<file path="config.mk">
export PLATFORM = ihp-sg13g2
export DESIGN_NAME = cpu_control_unit_flat
export DESIGN_NICKNAME = d
export VERILOG_FILES = /design/src/rtl/cpu_pkg.sv /design/src/rtl/cpu_control_unit_if.sv /design/src/rtl/cu_decoder.sv /design/src/rtl/cpu_control_unit.sv /design/src/flat_wrapper.sv
export SDC_FILE = /design/constraint.sdc
export NUM_CORES = 1
export LEC_CHECK = 0
export BUFFER_PORTS_ARGS = -buffer_cell sg13g2_buf_2
export CAP_MARGIN = 40
export CORE_MARGIN = 35
export CORE_UTILIZATION = 50
export CTS_BUF_LIST = sg13g2_buf_8
export DETAILED_ROUTE_END_ITERATION = 6
export PLACE_DENSITY = 0.8
export SETUP_SLACK_MARGIN = 0.02
export SYNTH_ARGS = -nofsm -noshare
export SYNTH_HDL_FRONTEND = slang
export SYNTH_SLANG_ARGS = --single-unit
</file>
<file path="constraint.sdc">
create_clock -name clk -period 1.1 [get_ports clk]
set_input_delay 0.22 -clock clk [delete_from_list [all_inputs] [get_ports clk]]
set_output_delay 0.22 -clock clk [all_outputs]
set_load 0.1 [all_outputs]
</file>
<file path="src/rtl/cpu_pkg.sv">
// Shared definitions for the hardwired control unit: opcodes, ALU codes,
// instruction field positions, FSM states and decoded instruction classes.
package cpu_pkg;

    localparam int INSN_W  = 16;
    localparam int OP_MSB  = 15;
    localparam int OP_LSB  = 12;
    localparam int RD_MSB  = 9;
    localparam int RD_LSB  = 8;
    localparam int RS1_MSB = 5;
    localparam int RS1_LSB = 4;
    localparam int RS2_MSB = 1;
    localparam int RS2_LSB = 0;
    localparam int IMM_MSB = 7;
    localparam int IMM_LSB = 0;

    localparam logic [3:0] OP_ADD  = 4'b0000;
    localparam logic [3:0] OP_SUB  = 4'b0001;
    localparam logic [3:0] OP_LOAD = 4'b1000;
    localparam logic [3:0] OP_INC  = 4'b1010;
    localparam logic [3:0] OP_DEC  = 4'b1011;
    localparam logic [3:0] OP_DJNZ = 4'b1110;
    localparam logic [3:0] OP_JMP  = 4'b1111;
    localparam logic [3:0] OP_HLT  = 4'b1100;

    localparam logic [2:0] ALU_ADD = 3'b000;
    localparam logic [2:0] ALU_SUB = 3'b001;

    typedef enum logic [2:0] {
        S_FETCH,
        S_DECODE,
        S_RD1,
        S_RD2,
        S_EXEC,
        S_WB,
        S_HALT
    } state_t;

    typedef enum logic [2:0] {
        CLS_NOP,
        CLS_ALU,
        CLS_LOAD,
        CLS_JMP,
        CLS_HLT
    } insn_class_t;

endpackage

</file>
<file path="src/rtl/cpu_control_unit_if.sv">
// Control-unit side of the datapath: instruction ROM, register file and ALU
// signals. The control unit is the master; the datapath blocks are the slave.
interface cpu_control_unit_if #(
    parameter int PC_W   = 8,
    parameter int DATA_W = 8
);
    logic [PC_W-1:0]   pc;
    logic              ir_en;
    logic [15:0]       ir_data;
    logic [1:0]        reg_addr;
    logic              reg_rd;
    logic              reg_wr;
    logic [DATA_W-1:0] reg_din;
    logic [DATA_W-1:0] reg_dout;
    logic [2:0]        alu_opcode;
    logic [DATA_W-1:0] alu_a;
    logic [DATA_W-1:0] alu_b;
    logic [DATA_W-1:0] alu_out;

    modport master (
        output pc, ir_en, reg_addr, reg_rd, reg_wr, reg_din,
               alu_opcode, alu_a, alu_b,
        input  ir_data, reg_dout, alu_out
    );

    modport slave (
        input  pc, ir_en, reg_addr, reg_rd, reg_wr, reg_din,
               alu_opcode, alu_a, alu_b,
        output ir_data, reg_dout, alu_out
    );
endinterface

</file>
<file path="src/rtl/cu_decoder.sv">
// Combinational instruction decoder: splits an instruction word into its
// class, register fields, immediate, ALU code and sequencing flags.
module cu_decoder
    import cpu_pkg::*;
(
    input  logic [INSN_W-1:0] ir,
    output insn_class_t       cls,
    output logic [1:0]        rd,
    output logic [1:0]        rs1,
    output logic [1:0]        rs2,
    output logic [7:0]        imm,
    output logic [2:0]        alu_code,
    output logic              needs_rs2,
    output logic              writes_rd,
    output logic              is_branch
);

    logic unused_ir_bits;

    assign rd             = ir[RD_MSB:RD_LSB];
    assign rs1            = ir[RS1_MSB:RS1_LSB];
    assign rs2            = ir[RS2_MSB:RS2_LSB];
    assign imm            = ir[IMM_MSB:IMM_LSB];
    assign unused_ir_bits = ^ir[11:10];

    // Unlisted opcodes fall through to NOP.
    always_comb begin
        cls       = CLS_NOP;
        alu_code  = ALU_ADD;
        needs_rs2 = 1'b0;
        writes_rd = 1'b0;
        is_branch = 1'b0;
        unique case (ir[OP_MSB:OP_LSB])
            OP_ADD: begin
                cls       = CLS_ALU;
                needs_rs2 = 1'b1;
                writes_rd = 1'b1;
            end
            OP_SUB: begin
                cls       = CLS_ALU;
                alu_code  = ALU_SUB;
                needs_rs2 = 1'b1;
                writes_rd = 1'b1;
            end
            OP_LOAD: begin
                cls       = CLS_LOAD;
                writes_rd = 1'b1;
            end
            OP_INC: begin
                cls       = CLS_ALU;
                writes_rd = 1'b1;
            end
            OP_DEC: begin
                cls       = CLS_ALU;
                alu_code  = ALU_SUB;
                writes_rd = 1'b1;
            end
            OP_DJNZ: begin
                cls       = CLS_ALU;
                alu_code  = ALU_SUB;
                writes_rd = 1'b1;
                is_branch = 1'b1;
            end
            OP_JMP: begin
                cls       = CLS_JMP;
                is_branch = 1'b1;
            end
            OP_HLT: cls = CLS_HLT;
            default: cls = CLS_NOP;
        endcase
    end

endmodule

</file>
<file path="src/rtl/cpu_control_unit.sv">
// Hardwired multi-cycle control unit: fetch, decode, operand read, execute and
// write-back for the 8-bit processor. Optional CU_INSN_COUNT_EN adds insn_count.
module cpu_control_unit
    import cpu_pkg::*;
#(
    parameter int PC_W   = 8,
    parameter int DATA_W = 8
) (
    input  logic               clk,
    input  logic               rst_n,
    cpu_control_unit_if.master bus,
    output logic               halted
`ifdef CU_INSN_COUNT_EN
    ,
    output logic [15:0]        insn_count
`endif
);

    state_t            state;
    logic [INSN_W-1:0] ir;
    logic [INSN_W-1:0] dec_ir;
    insn_class_t       dec_cls;
    logic [1:0]        dec_rd;
    logic [1:0]        dec_rs1;
    logic [1:0]        dec_rs2;
    logic [7:0]        dec_imm;
    logic [2:0]        dec_alu;
    logic              dec_needs_rs2;
    logic              dec_writes_rd;
    logic              dec_is_branch;

    // In DECODE the word is still on the ROM bus, so decode it directly.
    assign dec_ir = (state == S_DECODE) ? bus.ir_data : ir;

    cu_decoder u_decoder (
        .ir        (dec_ir),
        .cls       (dec_cls),
        .rd        (dec_rd),
        .rs1       (dec_rs1),
        .rs2       (dec_rs2),
        .imm       (dec_imm),
        .alu_code  (dec_alu),
        .needs_rs2 (dec_needs_rs2),
        .writes_rd (dec_writes_rd),
        .is_branch (dec_is_branch)
    );

    always_ff @(posedge clk or negedge rst_n) begin
        if (!rst_n) begin
            state          <= S_FETCH;
            ir             <= '0;
            bus.pc         <= '0;
            bus.ir_en      <= 1'b0;
            bus.reg_addr   <= '0;
            bus.reg_rd     <= 1'b0;
            bus.reg_wr     <= 1'b0;
            bus.reg_din    <= '0;
            bus.alu_opcode <= '0;
            bus.alu_a      <= '0;
            bus.alu_b      <= '0;
            halted         <= 1'b0;
        end else begin
            unique case (state)
                S_FETCH: begin
                    bus.ir_en  <= 1'b1;
                    bus.reg_wr <= 1'b0;
                    state      <= S_DECODE;
                end
                S_DECODE: begin
                    bus.ir_en <= 1'b0;
                    ir        <= bus.ir_data;
                    unique case (dec_cls)
                        CLS_LOAD: state <= S_WB;
                        CLS_JMP: begin
                            bus.pc <= PC_W'(dec_imm);
                            state  <= S_FETCH;
                        end
                        CLS_HLT: begin
                            halted <= 1'b1;
                            state  <= S_HALT;
                        end
                        CLS_ALU: begin
                            bus.reg_addr <= dec_needs_rs2 ? dec_rs1 : dec_rd;
                            bus.reg_rd   <= 1'b1;
                            state        <= S_RD1;
                        end
                        default: begin
                            bus.pc <= bus.pc + PC_W'(1);
                            state  <= S_FETCH;
                        end
                    endcase
                end
                S_RD1: begin
                    bus.alu_a <= bus.reg_dout;
                    if (dec_needs_rs2) begin
                        bus.reg_addr <= dec_rs2;
                        state        <= S_RD2;
                    end else begin
                        bus.alu_b  <= DATA_W'(1);
                        bus.reg_rd <= 1'b0;
                        state      <= S_EXEC;
                    end
                end
                S_RD2: begin
                    bus.alu_b  <= bus.reg_dout;
                    bus.reg_rd <= 1'b0;
                    state      <= S_EXEC;
                end
                S_EXEC: begin
                    bus.alu_opcode <= dec_alu;
                    state          <= S_WB;
                end
                S_WB: begin
                    bus.reg_wr   <= dec_writes_rd;
                    bus.reg_addr <= dec_rd;
                    bus.reg_din  <= (dec_cls == CLS_LOAD) ? DATA_W'(dec_imm) : bus.alu_out;
                    // Only DJNZ reaches write-back with the branch flag set.
                    if (dec_is_branch && (bus.alu_out != '0)) begin
                        bus.pc <= PC_W'(dec_imm);
                    end else begin
                        bus.pc <= bus.pc + PC_W'(1);
                    end
                    state <= S_FETCH;
                end
                S_HALT: state <= S_HALT;
                default: state <= S_FETCH;
            endcase
        end
    end

`ifdef CU_INSN_COUNT_EN
    logic retire;

    // An instruction retires when it leaves WB, or leaves DECODE without needing WB.
    assign retire = (state == S_WB) ||
                    ((state == S_DECODE) && (dec_cls inside {CLS_NOP, CLS_JMP, CLS_HLT}));

    always_ff @(posedge clk or negedge rst_n) begin
        if (!rst_n) begin
            insn_count <= '0;
        end else if (retire) begin
            insn_count <= insn_count + 16'd1;
        end
    end
`endif

endmodule

</file>
<file path="src/flat_wrapper.sv">
// flat-port wrapper written by rule: the top's interface ports become plain ports
module cpu_control_unit_flat import cpu_pkg::*;
#(
    parameter int PC_W   = 8,
    parameter int DATA_W = 8
)
  (clk, rst_n, halted, bus_pc, bus_ir_en, bus_reg_addr, bus_reg_rd, bus_reg_wr, bus_reg_din, bus_alu_opcode, bus_alu_a, bus_alu_b, bus_ir_data, bus_reg_dout, bus_alu_out);
  cpu_control_unit_if #(.PC_W(PC_W), .DATA_W(DATA_W)) bus_i ();
  input  logic clk;
  input  logic rst_n;
  output logic halted;
  output wire logic [$bits(bus_i.pc)-1:0] bus_pc;
  output wire logic [$bits(bus_i.ir_en)-1:0] bus_ir_en;
  output wire logic [$bits(bus_i.reg_addr)-1:0] bus_reg_addr;
  output wire logic [$bits(bus_i.reg_rd)-1:0] bus_reg_rd;
  output wire logic [$bits(bus_i.reg_wr)-1:0] bus_reg_wr;
  output wire logic [$bits(bus_i.reg_din)-1:0] bus_reg_din;
  output wire logic [$bits(bus_i.alu_opcode)-1:0] bus_alu_opcode;
  output wire logic [$bits(bus_i.alu_a)-1:0] bus_alu_a;
  output wire logic [$bits(bus_i.alu_b)-1:0] bus_alu_b;
  input wire logic [$bits(bus_i.ir_data)-1:0] bus_ir_data;
  input wire logic [$bits(bus_i.reg_dout)-1:0] bus_reg_dout;
  input wire logic [$bits(bus_i.alu_out)-1:0] bus_alu_out;
  assign bus_pc = bus_i.pc;
  assign bus_ir_en = bus_i.ir_en;
  assign bus_reg_addr = bus_i.reg_addr;
  assign bus_reg_rd = bus_i.reg_rd;
  assign bus_reg_wr = bus_i.reg_wr;
  assign bus_reg_din = bus_i.reg_din;
  assign bus_alu_opcode = bus_i.alu_opcode;
  assign bus_alu_a = bus_i.alu_a;
  assign bus_alu_b = bus_i.alu_b;
  assign bus_i.ir_data = bus_ir_data;
  assign bus_i.reg_dout = bus_reg_dout;
  assign bus_i.alu_out = bus_alu_out;
  cpu_control_unit #(.PC_W(PC_W), .DATA_W(DATA_W)) u_core (.clk(clk), .rst_n(rst_n), .bus(bus_i), .halted(halted));
endmodule
</file>
==> tab_implementation.tex, run 1 <==
\begin{tabular}{lr}
\hline
Metric & Value \\
\hline
\multicolumn{2}{l}{\textbf{Power}} \\
Combinational cell fraction of total power & 0.509 \\
Relative contribution of sequential cells to total power & 0.391 \\
Switching power share of the total & 0.3980 \\
Peak ir drop on the vdd network & 16.53 mV \\
Internal power contribution & 0.006675 W \\
Post-layout power & 0.01109 W \\
Clock share of power & 0.100 \\
Reported net switching power & 0.004414 W \\
Static power due to leakage & 248.3 nW \\
Power per Cell Area & 1614 nW/µm² \\
\multicolumn{2}{l}{\textbf{Setup path}} \\
Required @ worst endpoint & 1.15 ns \\
Delay of the slowest critical-path stage & 0.20 ns \\
Element type at the critical path start & flop \\
Combined buffer and inverter count along the critical path & 3 \\
Worst reg2reg path startpoint & u\_core.state[0] \\
Setup slack of the most critical reg-to-reg path & -0.17 ns \\
Endpoint class of the critical path & flop \\
Destination of the worst register-to-register timing path & u\_core.bus.reg\_din[3] \\
Crit path kind & flop to flop \\
Number of cell instances on the worst register-to-register path & 8 \\
Top cell family by delay on the critical path & buffers and inverters \\
Cell at the slowest stage of the critical path & sg13g2\_dfrbpq\_2 \\
Highest fanout seen on the critical path & 8 \\
Ordered cell list for the critical path & buf\_1 -> nand2b\_1 -> buf\_1 -> o21ai\_1 -> o21ai\_1 -> buf\_8 -> mux2\_1 -> mux2\_1 \\
Arrival time reported for the critical path endpoint & 1.33 ns \\
\multicolumn{2}{l}{\textbf{Drt}} \\
WL/cell & 28.61 µm \\
WL Metal4 & 530 µm \\
DR WL Metal3 & 5.282 mm \\
Via density & 6.113 \\
Number of optimization iterations in the first detailed-route pass & 4 \\
Final ANT Viol Nets & 0 \\
Total length of routed wires & 12.65 mm \\
Metal2 Routed Length & 6.782 mm \\
Detailed Route Iter0 Violations & 176 \\
Via Count & 2702 \\
Uppermost layer routed & Metal5 \\
Residual DRC count & 0 \\
\multicolumn{2}{l}{\textbf{Synthesis}} \\
Synthesized area per cell & 19.26 µm² \\
Register area share after synthesis & 0.5200 \\
Yosys cell types & 33 \\
Netlist Area Pre-Place & 5276 µm² \\
Number of warning messages in the yosys log & 1 \\
Main flop type after synthesis & sg13g2\_dfrbpq\_1 \\
Mapped Cells & 274 \\
Register bit total from synthesis & 56 \\
\multicolumn{2}{l}{\textbf{Timing}} \\
Top achievable clock speed & 0.7867 GHz \\
Number of max-slew violations in the final report & 0 \\
Final hold violations & 0 \\
Final setup vio count & 21 \\
Remaining max-slew budget at the tightest pin & 0.9109 \\
Max Clock Skew & 0.003986 ns \\
Crit path setup slack, layout & -0.1711 ns \\
Setup repair after global routing missed its margin & true \\
Number of max-fanout violations in the final report & 0 \\
Pin slew with the least headroom to its limit & 0.2234 ns \\
Post-layout minimum cycle time & 1.271 ns \\
Fin crit share & 1.156 \\
\multicolumn{2}{l}{\textbf{Placement}} \\
Routability-driven placement congestion ratio & 0.5234 \\
DP HPWL & 9.989 mm \\
Port Buffers & 70 \\
\multicolumn{2}{l}{\textbf{Finish}} \\
Share of the core filled with cells & 0.6836 \\
Final antenna diode count & 0 \\
FILL cells & 481 \\
Fraction of final layout cells with drive strength greater than 1 & 0.2873 \\
Growth of design area from synthesis to finish & 30.19\% \\
Number of nets in the layout & 471 \\
\multicolumn{2}{l}{\textbf{Status}} \\
Violated checks & setup timing \\
Result of the run & complete, but fails checks \\
\multicolumn{2}{l}{\textbf{Clock network}} \\
Maximum level of the CTS H-tree & 3 \\
Number of clock sinks & 56 \\
Clock network latency to the later pin of the worst-skew pair & 0.18 ns \\
CTS max path bufs & 2 \\
Quantity of hold-fixing buffers added after cts & 0 \\
Cell chosen for the clock root & sg13g2\_buf\_8 \\
Inserted Clock Buffers & 9 \\
CTS tree & done \\
Clock transition at the registers of the reported paths & 0.03 ns \\
\multicolumn{2}{l}{\textbf{Die}} \\
Starting Density & 0.5251 \\
Die area & 29830 µm² \\
Total number of tap cells & 0 \\
Die height & 172.7 µm \\
Die Width & 172.7 µm \\
Core box area & 10050 µm² \\
I/O pin total & 75 \\
Row count & 26 \\
\multicolumn{2}{l}{\textbf{Hold path}} \\
Class of the tightest hold or removal check & input port to flop \\
Destination of the worst hold path & u\_core.bus.alu\_b[0] \\
Hold path startpoint & bus\_reg\_dout[0] \\
Hold path depth & 3 \\
\multicolumn{2}{l}{\textbf{GRT}} \\
Global-route wire length before repair & 19.00 mm \\
Number of global-route vias before repair & 2763 \\
Global Route Usage Sum & 0.05747 \\
Maximum number of pins on one net before global-route repair & 9 \\
Remaining global-route overflow & 0 \\
Number of antenna violations at the first check in global routing & 0 \\
\multicolumn{2}{l}{\textbf{Run}} \\
Number of max-capacitance violations reported & 0 \\
\hline
\end{tabular}
## flip-flops by register name, indices dropped and copies added (netlist names)
| signal | count |
|---|---|
| u_core.bus.alu_a | 8 |
| u_core.bus.alu_b | 8 |
| u_core.bus.alu_opcode | 1 |
| u_core.bus.ir_en | 1 |
| u_core.bus.pc | 8 |
| u_core.bus.reg_addr | 2 |
| u_core.bus.reg_din | 8 |
| u_core.bus.reg_rd | 1 |
| u_core.bus.reg_wr | 1 |
| u_core.halted | 1 |
| u_core.ir | 14 |
| u_core.state | 3 |
## per-stage QoR
stage          TNS (ns)  hold slack, ns  setup WS, ns  area [µm²]  instances
2_1_floorplan   -0.2159          0.2954      -0.04565        5302        275
3_3_place_gp     -2.320          0.2755       -0.1567        6401        410
3_5_place_dp     -3.420          0.2766       -0.2255        6401        410
4_1_cts          -2.570          0.2243       -0.1653        6806        435
5_1_grt          -4.955          0.2191       -0.2792        6869        442
6_report         -2.875          0.2357       -0.1711        6869        442
## per-layer routing
layer,vias up,global-route usage
Metal1,1360,-
Metal2,1247,0.1499
Metal3,91,0.08683
Metal4,4,0
Metal5,-,0
## cells in the final DEF, fill, tap and decap left out, drive strengths merged
cell type,netlist,final
nor3,1,1
xor2,2,2
a221oi,7,7
nand2,20,20
nor2b,4,4
nand3b,9,9
inv,13,20
o21ai,18,18
and3,1,1
and4,2,2
mux2,38,38
or3,1,1
xnor2,1,1
nand2b,6,6
nand4,11,11
a21oi,3,3
or2,2,2
nand3,5,5
nor4,3,3
tielo,1,2
and2,15,15
dfrbpq,56,56
buf,17,177
a21o,12,12
nor2,12,12
a22oi,14,14
## cells in the mapped netlist (6+ instances only)
master,instances,area [µm²]
sg13g2_nand4_1,11,119.8
sg13g2_and2_1,15,136.1
sg13g2_a21o_1,12,152.4
sg13g2_a221oi_1,7,101.6
sg13g2_buf_1,7,50.80
sg13g2_a22oi_1,14,151.9
sg13g2_dfrbpq_1,56,2743
sg13g2_nand2_1,18,130.6
sg13g2_nand2b_1,6,54.43
sg13g2_o21ai_1,18,163.3
sg13g2_mux2_1,38,689.5
sg13g2_nor2_1,12,87.09
sg13g2_nand3b_1,9,114.3
sg13g2_inv_1,12,65.32
## power groups by stage
stage / logic (W) / registers [W] / clock network [W]
after floorplan: 0.00201 / 0.00624 / 0
after global placement: 0.00516 / 0.00433 / 0
after detailed placement: 0.00526 / 0.00436 / 0
after CTS: 0.00560 / 0.00434 / 0.00113
after global routing: 0.00600 / 0.00442 / 0.00119
final: 0.00564 / 0.00434 / 0.00111
## worst reg2reg max path, delay by kind of cell, from the launching register on
kind	cells	stage delay [ns]
simple gates	1	0.07
mux	2	0.28
compound gates	2	0.28
buf+inv	3	0.32
flops	1	0.20
## how the worst max path moves through the flow
stage | from | end | slack, ns | cells after the start
2_1_floorplan | u_core.state[2] | u_core.bus.pc[1] | -0.05 | 8
4_1_cts | u_core.state[0] | u_core.bus.reg_din[3] | -0.17 | 6
3_3_place_gp | bus_ir_data[15] | u_core.bus.reg_din[6] | -0.16 | 7
3_5_place_dp | bus_ir_data[15] | u_core.bus.reg_din[3] | -0.23 | 7
5_1_grt | u_core.state[0] | u_core.bus.pc[4] | -0.28 | 8
6_report | u_core.state[0] | u_core.bus.reg_din[3] | -0.17 | 8
## cells by family (layout without fill, tap and decap cells)
group / Yosys count / count (layout) / synth area share
AOI/OAI and AO/OA: 54 / 54 / 0.1130
and+or+nand+nor: 92 / 92 / 0.1637
buffers and inverters: 30 / 197 / 0.06294
other: 1 / 2 / 0.001376
xor gates and xnor gates: 3 / 3 / 0.008254
DFF: 56 / 56 / 0.5200
muxes: 38 / 38 / 0.1307
## timing repair
| item | in CTS | in global routing |
|---|---|---|
| gates resized for setup | 15 | 11 |
| setup endpoints to repair | 29 | 44 |
| gates cloned | 0 | 0 |
| setup buffers | 9 | 12 |
| pin swaps | 19 | 14 |
## layout make-up
| cell class | instances | area (µm²) | share of cell area |
|---|---|---|---|
| Timing Repair Buffer | 168 | 1555 | 0.2264 |
| Tie cell | 2 | 14.52 | 0.002113 |
| Clock buffer | 9 | 212.3 | 0.03090 |
| Inverter | 13 | 83.46 | 0.01215 |
| Clock inverter | 7 | 38.10 | 0.005547 |
| Multi-Input combinational cell | 187 | 2210 | 0.3217 |
| Sequential cell | 56 | 2756 | 0.4012 |
(Power assumes the default switching activity.)
==> inputs of run 2 (changes only) <==
--- a/config.mk
+++ b/config.mk
@@ -11,7 +11,7 @@
 export CORE_UTILIZATION = 50
 export CTS_BUF_LIST = sg13g2_buf_8
 export DETAILED_ROUTE_END_ITERATION = 6
-export PLACE_DENSITY = 0.8
+export PLACE_DENSITY = 0.79
 export SETUP_SLACK_MARGIN = 0.02
 export SYNTH_ARGS = -nofsm -noshare
 export SYNTH_HDL_FRONTEND = slang
==> run 2 against run 1 <==
  * The flow still finishes with violations (setup timing)
  * Global-route usage fell by 0.050 points
  * Largest cell class unchanged
  * Maximum frequency is 1.6% higher
  * Via count down 4.9%
  * Sequential share of layout area shrank 0.063 points
  * Cell count decreased by 1.1%
  * Critical path depth unchanged
  * Clock-buffer cell count is the same
==> tab_implementation.tex, run 2 (same netlist as run 1, synthesis figures left out) <==
\begin{tabular}{lr}
\hline
Metric & Value \\
\hline
\multicolumn{2}{l}{\textbf{Timing}} \\
Final hold violations & 0 (unchanged) \\
Top achievable clock speed & 0.7996 GHz (+1.6\%) \\
Remaining max-slew budget at the tightest pin & 0.9075 (-0.003424) \\
Fin crit share & 1.137 (-0.01862) \\
Final setup vio count & 23 (+9.5\%) \\
Setup repair after global routing missed its margin & true \\
Number of max-fanout violations in the final report & 0 (unchanged) \\
Number of max-slew violations in the final report & 0 (unchanged) \\
Max Clock Skew & 0.003751 ns (-0.0002348 ns) \\
Crit path setup slack, layout & -0.1506 ns (+0.02048 ns) \\
Pin slew with the least headroom to its limit & 0.2319 ns (+0.008583 ns) \\
Post-layout minimum cycle time & 1.251 ns (-0.02048 ns) \\
\multicolumn{2}{l}{\textbf{Setup path}} \\
Endpoint class of the critical path & flop \\
Element type at the critical path start & flop \\
Worst reg2reg path startpoint & u\_core.state[0] \\
Arrival time reported for the critical path endpoint & 1.27 ns (-0.06 ns) \\
Top cell family by delay on the critical path & compound AO/OA/AOI/OAI gates \\
Capture point of the critical path & u\_core.bus.pc[4] \\
Cell at the slowest stage of the critical path & sg13g2\_dfrbpq\_2 \\
Depth of the critical timing path with buffers and inverters included & 8 (unchanged) \\
Destination of the worst register-to-register timing path & u\_core.bus.pc[4] \\
Number of cell instances on the worst register-to-register path & 8 (unchanged) \\
Setup slack of the most critical reg-to-reg path & -0.15 ns (+0.02 ns) \\
Required @ worst endpoint & 1.12 ns (-0.03 ns) \\
Ordered cell list for the critical path & nor2b\_2 -> buf\_2 -> o21ai\_1 -> a22oi\_1 -> buf\_8 -> buf\_8 -> a22oi\_1 -> a221oi\_1 \\
Crit path kind & flop to flop \\
Delay of the slowest critical-path stage & 0.19 ns (about the same) \\
Origin of the worst setup path & u\_core.state[0] \\
Highest fanout seen on the critical path & 7 (-1) \\
Combined buffer and inverter count along the critical path & 3 (unchanged) \\
\multicolumn{2}{l}{\textbf{Die}} \\
Row count & 26 (unchanged) \\
Core box area & 10050 µm² (unchanged) \\
Die area & 29830 µm² (unchanged) \\
Die height & 172.7 µm (unchanged) \\
Starting Density & 0.5251 (unchanged) \\
Total number of tap cells & 0 (unchanged) \\
I/O pin total & 75 (unchanged) \\
Die Width & 172.7 µm (unchanged) \\
\multicolumn{2}{l}{\textbf{Drt}} \\
Residual DRC count & 0 (unchanged) \\
Via density & 5.879 (-3.8\%) \\
Via Count & 2569 (-4.9\%) \\
Final ANT Viol Nets & 0 (unchanged) \\
Number of optimization iterations in the first detailed-route pass & 4 (unchanged) \\
Detailed Route Iter0 Violations & 123 (-30\%) \\
Total length of routed wires & 12.72 mm (+0.59\%) \\
WL/cell & 29.11 µm (+1.7\%) \\
\multicolumn{2}{l}{\textbf{Clock network}} \\
Number of clock sinks & 56 (unchanged) \\
Clock network latency to the later pin of the worst-skew pair & 0.18 ns (about the same) \\
Inserted Clock Buffers & 9 (unchanged) \\
CTS max path bufs & 2 (unchanged) \\
Cell chosen for the clock root & sg13g2\_buf\_8 \\
CTS tree & done \\
Quantity of hold-fixing buffers added after cts & 0 (unchanged) \\
Clock transition at the registers of the reported paths & 0.03 ns (about the same) \\
Maximum level of the CTS H-tree & 3 (unchanged) \\
\multicolumn{2}{l}{\textbf{Run}} \\
Number of max-capacitance violations reported & 0 (unchanged) \\
\multicolumn{2}{l}{\textbf{Power}} \\
Power per Cell Area & 1619 nW/µm² (+0.29\%) \\
Peak ir drop on the vdd network & 13.11 mV (-21\%) \\
Static power due to leakage & 250.0 nW (+0.68\%) \\
Post-layout power & 0.01114 W (+0.45\%) \\
\multicolumn{2}{l}{\textbf{Placement}} \\
DP HPWL & 9.706 mm (-2.8\%) \\
Area after detailed placement & 6454 µm² (+0.82\%) \\
Port Buffers & 70 (unchanged) \\
Routability-driven placement congestion ratio & 0.5185 (-0.94\%) \\
Dpl cells & 406 (-0.98\%) \\
\multicolumn{2}{l}{\textbf{GRT}} \\
Global Route Usage Sum & 0.05697 (-0.0005006) \\
Maximum number of pins on one net before global-route repair & 9 (unchanged) \\
Remaining global-route overflow & 0 (unchanged) \\
Number of global-route vias before repair & 2655 (-3.9\%) \\
Global-route wire length before repair & 18.66 mm (-1.8\%) \\
Number of antenna violations at the first check in global routing & 0 (unchanged) \\
\multicolumn{2}{l}{\textbf{Finish}} \\
Post-Layout Inst Area & 6880 µm² (+0.16\%) \\
Highest-count cells in the layout ignoring fill and taps & sg13g2\_buf\_2, sg13g2\_buf\_1, sg13g2\_dfrbpq\_1 \\
Number of nets in the layout & 468 (-0.64\%) \\
Fraction of final layout cells with drive strength greater than 1 & 0.2929 (+0.005576) \\
Register name with the most flops & u\_core.ir \\
Most common library cell in the layout ignoring fill and taps & sg13g2\_buf\_2 \\
Final antenna diode count & 0 (unchanged) \\
Non-filler instance count after layout & 437 (-1.1\%) \\
Number of flip-flops in the largest register & 14 (unchanged) \\
Growth of design area from synthesis to finish & 30.40\% \\
\multicolumn{2}{l}{\textbf{Status}} \\
Result of the run & complete, but fails checks \\
Violated checks & setup timing \\
\multicolumn{2}{l}{\textbf{Hold path}} \\
Class of the tightest hold or removal check & input port to flop \\
\hline
\end{tabular}
run 2: cell types whose count changed in the layout (fill, tap and decap cells not counted), moves of 2 or more:
cell,change
sg13g2_buf_2,-4
sg13g2_buf_1,-2
sg13g2_buf_8,+2
sg13g2_inv_1,-2
run 2: worst min path at each step:
| stage | from | endpoint | cells after the start |
|---|---|---|---|
| global placement | u_core.halted | u_core.halted | 1 |
| CTS | bus_reg_dout[0] | u_core.bus.alu_b[0] | 3 |
| detailed placement | u_core.halted | u_core.halted | 1 |
| global route | bus_reg_dout[2] | u_core.bus.alu_a[2] | 2 |
| finish | bus_reg_dout[0] | u_core.bus.alu_b[0] | 3 |
| floorplan | u_core.state[1] | u_core.bus.reg_rd | 1 |
run 2: where the power goes:
part	internal, W	total, W	switching, W
Clock	0.000617	0.00113	0.000510
Sequential	0.00400	0.00433	0.000336
Combinational	0.00206	0.00568	0.00362
Total	0.00667	0.0111	0.00447
run 2: timing repair:
| action | in CTS | in global routing |
|---|---|---|
| pin swaps | 15 | 9 |
| endpoints found under the setup margin | 29 | 40 |
| resized for setup | 7 | 12 |
| setup buffers | 15 | 11 |
run 2: worst reg2reg max path, delay by kind of cell, from the launching register on:
family / cells / stage delay [ns]
AND/OR/NAND/NOR: 1 / 0.19
AO/OA/AOI/OAI: 4 / 0.39
flip-flops: 1 / 0.19
buffers and inverters: 3 / 0.32
run 2: stage by stage:
step           hold WS (ns)    util  setup WS, ns  TNS (ns)
3_5_place_dp         0.2766  0.6423       -0.1798    -2.874
6_report             0.2305  0.6847       -0.1506    -2.561
2_1_floorplan        0.2954       -      -0.04565   -0.2159
4_1_cts              0.2212  0.6784       -0.1413    -2.244
5_1_grt              0.2255  0.6847       -0.2343    -4.241
3_3_place_gp         0.2765  0.6423       -0.1441    -2.194
run 2: layout make-up:
class	count	area [µm²]
Clock buffer	9	212.3
Clock inverter	5	27.22
Fill cell	474	3168
Inverter	13	83.46
Multi-Input combinational cell	187	2221
Sequential cell	56	2756
Tie cell	2	14.52
Timing Repair Buffer	165	1566
run 2: metal layers:
metal / wire length (µm) / vias up / track usage / share of wire
Metal4: 239 / 0 / 0 / 0.019
Metal1: - / 1350 / - / -
Metal2: 7192 / 1179 / 0.1493 / 0.57
Metal3: 5287 / 40 / 0.08552 / 0.42
Metal5: 0 / - / 0 / 0
==> inputs of run 3 (changes only) <==
--- a/config.mk
+++ b/config.mk
@@ -7,12 +7,16 @@
 export LEC_CHECK = 0
 export BUFFER_PORTS_ARGS = -buffer_cell sg13g2_buf_2
 export CAP_MARGIN = 40
+export CELL_PAD_IN_SITES_DETAIL_PLACEMENT = 1
+export CELL_PAD_IN_SITES_GLOBAL_PLACEMENT = 1
 export CORE_MARGIN = 35
-export CORE_UTILIZATION = 50
+export CORE_UTILIZATION = 41
 export CTS_BUF_LIST = sg13g2_buf_8
 export DETAILED_ROUTE_END_ITERATION = 6
-export PLACE_DENSITY = 0.79
+export HOLD_SLACK_MARGIN = 0.12
+export PLACE_DENSITY_LB_ADDON = 0.1
 export SETUP_SLACK_MARGIN = 0.02
 export SYNTH_ARGS = -nofsm -noshare
 export SYNTH_HDL_FRONTEND = slang
+export SYNTH_HIERARCHICAL = 1
 export SYNTH_SLANG_ARGS = --single-unit
==> run 3 against run 2 <==
  * The flow finishes with violations (fanout limit, setup timing)
  * Global-route usage shrank 0.40 points
  * Worst hold slack lost 0.041 ns
  * Critical path depth grew 6
  * Sequential power grew 4%
  * Synthesized area shrank 0.24%
  * Via count shrank 3.9%
  * Power grew 18%
  * Clock-buffer cell count grew 8
  * Clock power grew 58%
  * Sequential share of layout area is essentially flat
  * Combinational power grew 20%
  * Largest power group unchanged
  * Design area grew 3.2%
==> tab_implementation.tex, run 3 <==
\begin{tabular}{lr}
\hline
Metric & Value \\
\hline
\multicolumn{2}{l}{\textbf{Drt}} \\
Residual DRC count & 0 (unchanged) \\
Via Count & 2468 (-3.9\%) \\
Final ANT Viol Nets & 0 (unchanged) \\
Total length of routed wires & 13.14 mm (+3.3\%) \\
Detailed Route Iter0 Violations & 83 (-33\%) \\
Number of optimization iterations in the first detailed-route pass & 4 (unchanged) \\
Via density & 5.687 (-3.3\%) \\
DR WL Metal3 & 5.681 mm (+7.5\%) \\
Metal2 Routed Length & 7.343 mm (+2.1\%) \\
WL/cell & 30.27 µm (+4.0\%) \\
WL Metal4 & 113 µm (-53\%) \\
\multicolumn{2}{l}{\textbf{GRT}} \\
Remaining global-route overflow & 0 (unchanged) \\
Global-route wire length before repair & 19.43 mm (+4.2\%) \\
Number of antenna violations at the first check in global routing & 0 (unchanged) \\
Number of global-route vias before repair & 2662 (+0.26\%) \\
Global Route Usage Sum & 0.05293 (-0.004039) \\
Maximum number of pins on one net before global-route repair & 17 (+8) \\
\multicolumn{2}{l}{\textbf{Power}} \\
Peak ir drop on the vdd network & 16.67 mV (+27\%) \\
Power per Cell Area & 1844 nW/µm² (+14\%) \\
Post-layout power & 0.01310 W (+18\%) \\
Static power due to leakage & 344.1 nW (+38\%) \\
\multicolumn{2}{l}{\textbf{Clock network}} \\
Clock network latency to the later pin of the worst-skew pair & 0.22 ns (+0.04 ns) \\
CTS max path bufs & 2 (unchanged) \\
CTS tree & done \\
Cell chosen for the clock root & sg13g2\_buf\_8 \\
Maximum level of the CTS H-tree & 4 (+1) \\
Number of clock sinks & 58 (+3.6\%) \\
Clock transition at the registers of the reported paths & 0.03 ns (about the same) \\
Inserted Clock Buffers & 17 (+8) \\
\multicolumn{2}{l}{\textbf{Setup path}} \\
Required @ worst endpoint & 1.20 ns (+0.08 ns) \\
Highest fanout seen on the critical path & 7 (unchanged) \\
Element type at the critical path start & flop \\
Ordered cell list for the critical path & nand2b\_2 -> nor2\_2 -> buf\_8 -> mux2\_2 -> or2\_1 -> o21ai\_1 -> and2\_2 -> xor2\_1 -> mux2\_1 -> a21oi\_2 -> buf\_8 -> buf\_1 -> o21ai\_1 -> a22oi\_1 \\
Arrival time reported for the critical path endpoint & 1.93 ns (+0.66 ns) \\
Delay of the slowest critical-path stage & 0.20 ns (about the same) \\
Setup slack of the most critical reg-to-reg path & -0.74 ns (-0.59 ns) \\
Destination of the worst register-to-register timing path & u\_core/bus.pc[4] \\
Worst reg2reg path startpoint & u\_core/state[1] \\
Endpoint class of the critical path & flop \\
Number of cell instances on the worst register-to-register path & 14 (+6) \\
Cell at the slowest stage of the critical path & sg13g2\_mux2\_2 \\
Crit path kind & flop to flop \\
\multicolumn{2}{l}{\textbf{Hold path}} \\
Destination of the worst hold path & u\_core/bus.alu\_b[0] \\
Hold path depth & 3 (unchanged) \\
Class of the tightest hold or removal check & input port to flop \\
Hold path startpoint & bus\_reg\_dout[0] \\
\multicolumn{2}{l}{\textbf{Die}} \\
Die height & 183.3 µm (+6.1\%) \\
Core box area & 12370 µm² (+23\%) \\
Die Width & 183.3 µm (+6.1\%) \\
Die area & 33600 µm² (+13\%) \\
Total number of tap cells & 0 (unchanged) \\
Row count & 29 (+12\%) \\
Starting Density & 0.4257 (-0.09942) \\
I/O pin total & 75 (unchanged) \\
\multicolumn{2}{l}{\textbf{Timing}} \\
Fin crit share & 1.670 (+0.5331) \\
Max Clock Skew & 0.003217 ns (-0.0005335 ns) \\
Number of max-slew violations in the final report & 0 (unchanged) \\
Post-layout minimum cycle time & 1.837 ns (+0.5864 ns) \\
Remaining max-slew budget at the tightest pin & 0.8856 (-0.02193) \\
Number of max-fanout violations in the final report & 1 (+1) \\
Top achievable clock speed & 0.5444 GHz (-32\%) \\
Final hold violations & 0 (unchanged) \\
Setup tns final & -17.73 ns (-15.16 ns) \\
Setup repair after global routing missed its margin & true \\
Crit path setup slack, layout & -0.7370 ns (-0.5864 ns) \\
Final setup vio count & 36 (+57\%) \\
Pin slew with the least headroom to its limit & 0.2869 ns (+0.05500 ns) \\
\multicolumn{2}{l}{\textbf{Finish}} \\
Fraction of final layout cells with drive strength greater than 1 & 0.3272 (+0.03428) \\
Number of flip-flops in the largest register & 14 (unchanged) \\
Final antenna diode count & 0 (unchanged) \\
Register name with the most flops & u\_core/ir \\
Growth of design area from synthesis to finish & 34.92\% \\
Post-Layout Inst Area & 7102 µm² (+3.2\%) \\
Number of nets in the layout & 464 (-0.85\%) \\
Highest-count cells in the layout ignoring fill and taps & sg13g2\_buf\_2, sg13g2\_buf\_1, sg13g2\_dfrbpq\_1 \\
Most common library cell in the layout ignoring fill and taps & sg13g2\_buf\_2 \\
FILL cells & 796 (+68\%) \\
\multicolumn{2}{l}{\textbf{Placement}} \\
Routability-driven placement congestion ratio & 0.5005 (-3.5\%) \\
Area after detailed placement & 6281 µm² (-2.7\%) \\
DP HPWL & 9.997 mm (+3.0\%) \\
Post-placement setup slack & -0.7147 ns (-0.5349 ns) \\
Port Buffers & 72 (+2.9\%) \\
\multicolumn{2}{l}{\textbf{Status}} \\
Violated checks & fanout limit, setup timing \\
Result of the run & complete, but fails checks \\
\multicolumn{2}{l}{\textbf{Run}} \\
Number of max-capacitance violations reported & 0 (unchanged) \\
\multicolumn{2}{l}{\textbf{Synthesis}} \\
Mapped Cells & 268 (-2.2\%) \\
Synthesized area per cell & 19.64 µm² (+2.0\%) \\
Number of warning messages in the yosys log & 5 (+4) \\
Netlist Area Pre-Place & 5264 µm² (-0.24\%) \\
\hline
\end{tabular}
[run 3: layer usage]
| layer | GRT usage | up-vias | part of all wire |
|---|---|---|---|
| Metal1 | - | 1275 | - |
| Metal2 | 0.1362 | 1171 | 0.56 |
| Metal3 | 0.08125 | 22 | 0.43 |
| Metal4 | 0 | 0 | 0.0086 |
| Metal5 | 0 | - | 0 |
[run 3: critical path, delay by kind of cell (launching register included)]
family,cells,cell delay [ns]
flip-flops,1,0.18
multiplexers,2,0.33
XOR/XNOR,1,0.07
buffers and inverters,3,0.29
AND/OR/NAND/NOR,4,0.48
AO/OA/AOI/OAI,4,0.35
[run 3: worst max path at each step]
stage	slack (ns)	cells past startpoint	startpoint	endpoint
2_1_floorplan	-0.81	14	u_core/state[1]	u_core/bus.pc[6]
3_3_place_gp	-0.66	12	u_core/state[1]	u_core/bus.pc[0]
3_5_place_dp	-0.71	12	u_core/state[1]	u_core/bus.pc[6]
4_1_cts	-0.63	13	u_core/state[1]	u_core/bus.pc[6]
5_1_grt	-0.84	13	u_core/state[1]	u_core/bus.pc[6]
6_report	-0.74	14	u_core/state[1]	u_core/bus.pc[4]
[run 3: layout make-up]
cell class | count | area (µm²) | share of cell area
Timing Repair Buffer | 169 | 1635 | 0.2302
Clock buffer | 17 | 401.0 | 0.05646
Inverter | 30 | 165.1 | 0.02325
Multi-Input combinational cell | 152 | 2010 | 0.2831
Clock inverter | 6 | 32.66 | 0.004599
Sequential cell | 58 | 2843 | 0.4004
Tie cell | 2 | 14.52 | 0.002044
[run 3: timing repair]
action,in CTS,in global routing
setup endpoints to repair,41,47
hold buffers,0,0
endpoints found under the hold margin,0,0
setup buffers,23,8
gates resized for setup,23,14
pin swaps,18,22
[run 3: report_power, final]
group / total, W / internal (W) / switching [W]
clock network: 0.00178 / 0.00114 / 0.000639
registers: 0.00450 / 0.00422 / 0.000287
logic: 0.00682 / 0.00259 / 0.00422
total: 0.0131 / 0.00795 / 0.00515
[run 3: through the flow]
step	instances	hold slack, ns	util
2_1_floorplan	269	0.2982	-
3_3_place_gp	385	0.2731	0.5080
3_5_place_dp	385	0.2835	0.5080
4_1_cts	429	0.1782	0.5654
5_1_grt	434	0.1759	0.5743
6_report	434	0.1899	0.5743
